===== src/rtl/mem_pkg.sv =====
// rtl/mem_pkg.sv - shared types and limits for the memory responder
package mem_pkg;
    localparam int ADDR_W         = 2;
    localparam int DATA_W         = 8;
    localparam int MAX_RD_LATENCY = 4;

    typedef logic [ADDR_W-1:0] addr_t;
    typedef logic [DATA_W-1:0] data_t;

    typedef struct packed {
        logic  valid;
        data_t data;
        logic  err;
    } rd_pipe_t;
endpackage


===== src/rtl/mem_rd_pipe.sv =====
// rtl/mem_rd_pipe.sv - fixed-depth read response shift register, one entry per cycle
module mem_rd_pipe
    import mem_pkg::*;
#(
    parameter int DEPTH = 1
) (
    input  logic     clk,
    input  logic     rst_n,
    input  rd_pipe_t in_i,
    output rd_pipe_t out_o
);
    rd_pipe_t stage_q [DEPTH];

    // Whole entries are cleared so rdata/rd_err read back 0 outside a valid strobe.
    always_ff @(posedge clk or negedge rst_n) begin
        if (!rst_n) begin
            for (int i = 0; i < DEPTH; i++) stage_q[i] <= '0;
        end else begin
            stage_q[0] <= in_i;
            for (int i = 1; i < DEPTH; i++) stage_q[i] <= stage_q[i-1];
        end
    end

    assign out_o = stage_q[DEPTH-1];
endmodule


===== src/rtl/mem_responder.sv =====
// rtl/mem_responder.sv - memory responder: storage, written flags, read pipeline, access counters
module mem_responder
    import mem_pkg::*;
#(
    parameter int ADDR_W     = mem_pkg::ADDR_W,
    parameter int DATA_W     = mem_pkg::DATA_W,
    parameter int RD_LATENCY = 1,
    parameter int CNT_W      = 16
) (
    input  logic              clk,
    input  logic              reset,
    input  logic [ADDR_W-1:0] addr,
    input  logic              wr_en,
    input  logic              rd_en,
    input  logic [DATA_W-1:0] wdata,
    output logic [DATA_W-1:0] rdata,
    output logic              rd_valid,
    output logic              rd_err,
    output logic [CNT_W-1:0]  wr_count,
    output logic [CNT_W-1:0]  rd_count
);
    localparam int DEPTH = 2 ** ADDR_W;

    if (RD_LATENCY < 1 || RD_LATENCY > MAX_RD_LATENCY) begin : g_bad_latency
        $error("mem_responder: RD_LATENCY must be 1..%0d", MAX_RD_LATENCY);
    end
    if (DATA_W != mem_pkg::DATA_W) begin : g_bad_width
        $error("mem_responder: DATA_W must match mem_pkg::DATA_W");
    end

    logic [DATA_W-1:0] mem_q [DEPTH];
    logic [DEPTH-1:0]  written_q;
    logic [CNT_W-1:0]  wr_count_q, wr_count_d;
    logic [CNT_W-1:0]  rd_count_q, rd_count_d;
    rd_pipe_t          rd_in, rd_out;

    // Captured from the pre-edge array, so a same-address write lands after the read.
    always_comb begin
        rd_in = '0;
        if (rd_en) begin
            rd_in.valid = 1'b1;
            rd_in.data  = mem_q[addr];
            rd_in.err   = ~written_q[addr];
        end
    end

    always_comb begin
        wr_count_d = wr_count_q;
        rd_count_d = rd_count_q;
        if (wr_en && wr_count_q != '1) wr_count_d = wr_count_q + CNT_W'(1);
        if (rd_en && rd_count_q != '1) rd_count_d = rd_count_q + CNT_W'(1);
    end

    always_ff @(posedge clk or negedge reset) begin
        if (!reset) begin
            for (int i = 0; i < DEPTH; i++) mem_q[i] <= '0;
            written_q  <= '0;
            wr_count_q <= '0;
            rd_count_q <= '0;
        end else begin
            if (wr_en) begin
                mem_q[addr]     <= wdata;
                written_q[addr] <= 1'b1;
            end
            wr_count_q <= wr_count_d;
            rd_count_q <= rd_count_d;
        end
    end

    always_ff @(posedge clk) begin
        if (reset) assert (!$isunknown({wr_en, rd_en})) else $error("mem_responder: unknown wr_en/rd_en");
    end

    mem_rd_pipe #(.DEPTH(RD_LATENCY)) u_rd_pipe (
        .clk   (clk),
        .rst_n (reset),
        .in_i  (rd_in),
        .out_o (rd_out)
    );

    assign rdata    = rd_out.data;
    assign rd_valid = rd_out.valid;
    assign rd_err   = rd_out.err;
    assign wr_count = wr_count_q;
    assign rd_count = rd_count_q;
endmodule


===== config.mk =====
export PLATFORM = ihp-sg13g2
export DESIGN_NAME = mem_responder
export DESIGN_NICKNAME = d
export VERILOG_FILES = /design/src/rtl/mem_pkg.sv /design/src/rtl/mem_rd_pipe.sv /design/src/rtl/mem_responder.sv
export SDC_FILE = /design/constraint.sdc
export NUM_CORES = 1
export LEC_CHECK = 0
export ABC_AREA = 0
export BUFFER_PORTS_ARGS = -buffer_cell sg13g2_buf_2
export CAP_MARGIN = 20
export CORE_UTILIZATION = 43
export CTS_CLUSTER_SIZE = 7
export DETAILED_ROUTE_END_ITERATION = 10
export PLACE_DENSITY_LB_ADDON = 0.25
export SETUP_SLACK_MARGIN = 0.1
export SLEW_MARGIN = 20
export SYNTH_ARGS = -nofsm -noshare
export SYNTH_HDL_FRONTEND = slang
export SYNTH_SLANG_ARGS = --single-unit

===== constraint.sdc =====
create_clock -name clk -period 1.6 [get_ports clk]
set_input_delay 0.4 -clock clk [delete_from_list [all_inputs] [get_ports clk]]
set_output_delay 0.4 -clock clk [all_outputs]
set_load 0.005 [all_outputs]

==> out/results.ini <==
[timing]
finalWorstSetupSlack_ps = 411
achievable-frequency_mhz = 841
final_hold_violation_count = 0
final_max_slew_viol_count = 0
timing.max_slew.rel_slack_pct = 88.1
period_needed_ps = 1190
period_share_pct = 74.3
rsz0062_at_grt = no
final_layout_setup_total_negative_slack_ps = 0
setup_viol = 0
worstMarginPinSlew_ps = 298
fanout_violations = 1
fin_skew_ps = 2.44

[finish]
layout.cells.non_filler = 362
antennaDiodeCount = 0
drive_above_1_share_pct = 23.2
num-nets-final = 376
post_layout_util_pct = 51.7
fillers = 778
area.growth.synth_to_final_pct = 16.8

[power]
power.share.clock_pct = 25.2
sequential_group_share_of_total_power_pct = 64.5
power.share.combinational_pct = 10.3
internal_power_mw = 4.07
power.density_cell_area_nw_per_um2 = 678
peakVddDrop_v = 0.00590
switching_power_mw = 0.840
cellLeakagePower_nw = 462
power.share.switching_pct = 17.1
report.power.total_mw = 4.91

[clocking]
cts-root-buf = sg13g2_buf_4
cts_made_buffers = 17
htreeDepth = 4
postCtsHoldBufs = 0
cts_post_setup_buffers_inserted = 0
cts-resized-gates = 0
clk_pin_slew_worst_paths_ps = 30
cts_sinks = 78
max-clock-path-buffers = 2
clkLatencyLatePin_ps = 330
cts_tree = built

[global_routing]
maximum_number_of_pins_on_one_net_before_global_route_repair = 17
initial_antenna_violation_count = 0
first_pass_grt_wire_length_mm = 15.1
overflow = 0
grt_resource_usage_total_pct = 5.71
via_count_of_the_first_global_routing_pass = 2302

[placement]
gpl.final_weighted_congestion = 0.488
dpl.hpwl_mm = 7.30
portBuffers = 55
post-place-ws_ps = 226
place.detailed.instances = 343

[detailed_routing]
drt.antenna.violating_nets = 0
drt-wirelength-per-cell_um = 26.8
routed_wl_mm = 9.68
detail_route.drc_violations = 0
dr.pass1.iters = 4
total_via_count_in_the_routed_design = 2170
vias_per_inst = 5.99
drt_first_iter_violations = 103

[yosys]
syn-instance-count = 271
mappedNetlistArea_um2 = 6200
ys_warn_count = 1
cell_types_occupying_the_most_area_after_synthesis = sg13g2_dfrbpq_1, sg13g2_mux2_1, sg13g2_mux4_1
flop_and_latch_count_out_of_synthesis = 78
top_cell_type_s_share_of_synthesized_area_pct = 61.7
postSynthNetCount = 285
sequential_to_total_area_share_from_yosys_stat_pct = 61.7
synth_most_common_cell = sg13g2_dfrbpq_1
synth_common_cells = sg13g2_dfrbpq_1, sg13g2_mux2_1, sg13g2_and2_1, sg13g2_a21oi_1, sg13g2_nand3_1
ys_types = 26
biggest_area_consumer_among_synthesized_cells = sg13g2_dfrbpq_1
synth.avg_cell_area_um2 = 22.9
synth_top_flop_cell = sg13g2_dfrbpq_1

[floorplan]
io_pins = 56
die_area_um2 = 24000
die_x_um = 155
initial_core_util_pct = 44.3
floorplan.tapcells = 0
placementRows = 31
die_height_um = 155
core_area_um2 = 14000

[worst_setup_path]
critical_path.startpoint_type = flip-flop
path_max_fanout = 6
crit_required_ps = 1810
cp-end-kind = flip-flop
worst-setup-path-type = flip-flop to flip-flop
timing.critical_path.arrival_ps = 1400

[run]
cap_viol_max_count = 0

[outcome]
failed_checks = fanout limit
result_of_the_run = complete, but fails checks

[min_path]
hold_path_class = input pin to flip-flop

## per-layer routing
layer   GRT usage [%]  routed length, um  vias up
Metal5              0                  0        -
Metal3           9.01               4250        2
Metal4              0                  5        0
Metal2           14.5               5430      956
Metal1              -                  -     1212
## power groups by stage
stage                     clock, mW  combinational [mW]  sequential, mW
after detailed placement          0               0.515            3.20
after floorplan                   0               0.282            3.15
after global routing           1.35               0.561            3.20
final                          1.24               0.505            3.17
after CTS                      1.27               0.520            3.17
after global placement            0               0.511            3.19
## worst paths after layout
path,start,slack [ps],end,cells past startpoint
worst min-delay path,wdata[1],280,mem_q[17]$_DFFE_PN0P_,2
worst max-delay path,wr_count[1]$_DFFE_PN0P_,410,wr_count[13]$_DFFE_PN0P_,5
worst min register to register,written_q[3]$_DFFE_PN0P_,290,written_q[3]$_DFFE_PN0P_,1
max in group asynchronous,reset,860,rd_count[5]$_DFFE_PN0P_,3
min in group asynchronous,reset,310,mem_q[31]$_DFFE_PN0P_,1
worst max register to register,wr_count[1]$_DFFE_PN0P_,410,wr_count[13]$_DFFE_PN0P_,5
## cell usage in the layout (no fill, tap or decap)
| cell | Yosys | routed |
|---|---|---|
| sg13g2_o21ai_1 | 2 | 2 |
| sg13g2_nand2_1 | 14 | 14 |
| sg13g2_nor3_1 | 5 | 5 |
| sg13g2_nor2_1 | 13 | 13 |
| sg13g2_mux4_1 | 9 | 9 |
| sg13g2_nand3_1 | 15 | 15 |
| sg13g2_buf_1 | 5 | 15 |
| sg13g2_nand2b_1 | 10 | 10 |
| sg13g2_and4_2 | 1 | 1 |
| sg13g2_and2_1 | 20 | 20 |
| sg13g2_xor2_1 | 3 | 3 |
| sg13g2_a21oi_1 | 15 | 15 |
| sg13g2_xnor2_1 | 4 | 4 |
| sg13g2_nor4_1 | 2 | 2 |
| sg13g2_mux2_1 | 37 | 37 |
| sg13g2_nor3_2 | 3 | 3 |
| sg13g2_nor2b_1 | 1 | 1 |
| sg13g2_buf_4 | 0 | 2 |
| sg13g2_buf_8 | 0 | 16 |
| sg13g2_buf_2 | 1 | 62 |
| sg13g2_or2_1 | 4 | 4 |
| sg13g2_and4_1 | 3 | 3 |
| sg13g2_nand4_1 | 7 | 7 |
| sg13g2_a21o_1 | 2 | 2 |
| sg13g2_dfrbpq_1 | 78 | 78 |
| sg13g2_and3_1 | 5 | 5 |
| sg13g2_inv_1 | 11 | 13 |
| sg13g2_a22oi_1 | 1 | 1 |
## stage by stage
| step | cell area [um^2] | hold WS, ps |
|---|---|---|
| after floorplan | 6200 | 263 |
| after global placement | 6840 | 275 |
| after detailed placement | 6840 | 283 |
| after CTS | 7240 | 266 |
| after global routing | 7240 | 248 |
| final | 7240 | 283 |
## area by class of cell
class                      instances  area, um^2  area share [%]
sequential                        78        3820            52.8
multi-input combinational        176        2270            31.4
timing repair buffer              78         686            9.47
clock buffer                      17         392            5.41
inverter                          11        59.9           0.827
clock inverter                     2        10.9           0.150
## worst max-delay path, stage by stage (launching register included)
cell and delay [ps]:
sg13g2_dfrbpq_1 230, sg13g2_and4_2 230, sg13g2_nand4_1 200, sg13g2_buf_1 140
sg13g2_nor3_1 140, sg13g2_xor2_1 120
## cell families (layout without fill, tap and decap cells)
kind of cell,after synthesis,after routing,share of synthesized area [%]
AO/OA/AOI/OAI,20,20,3.07
multiplexers,46,46,16.4
flip-flops,78,78,61.7
AND/OR/NAND/NOR,103,103,15.6
XOR/XNOR,7,7,1.64
buffers and inverters,17,108,1.70
## flip-flops by register name, summed over array words and instances, names as in the netlist
name	cells
mem_q	32
rd_count	16
wr_count	16
u_rd_pipe.out_o	10
written_q	4
Note: power is estimated with default switching activity, not from simulation.
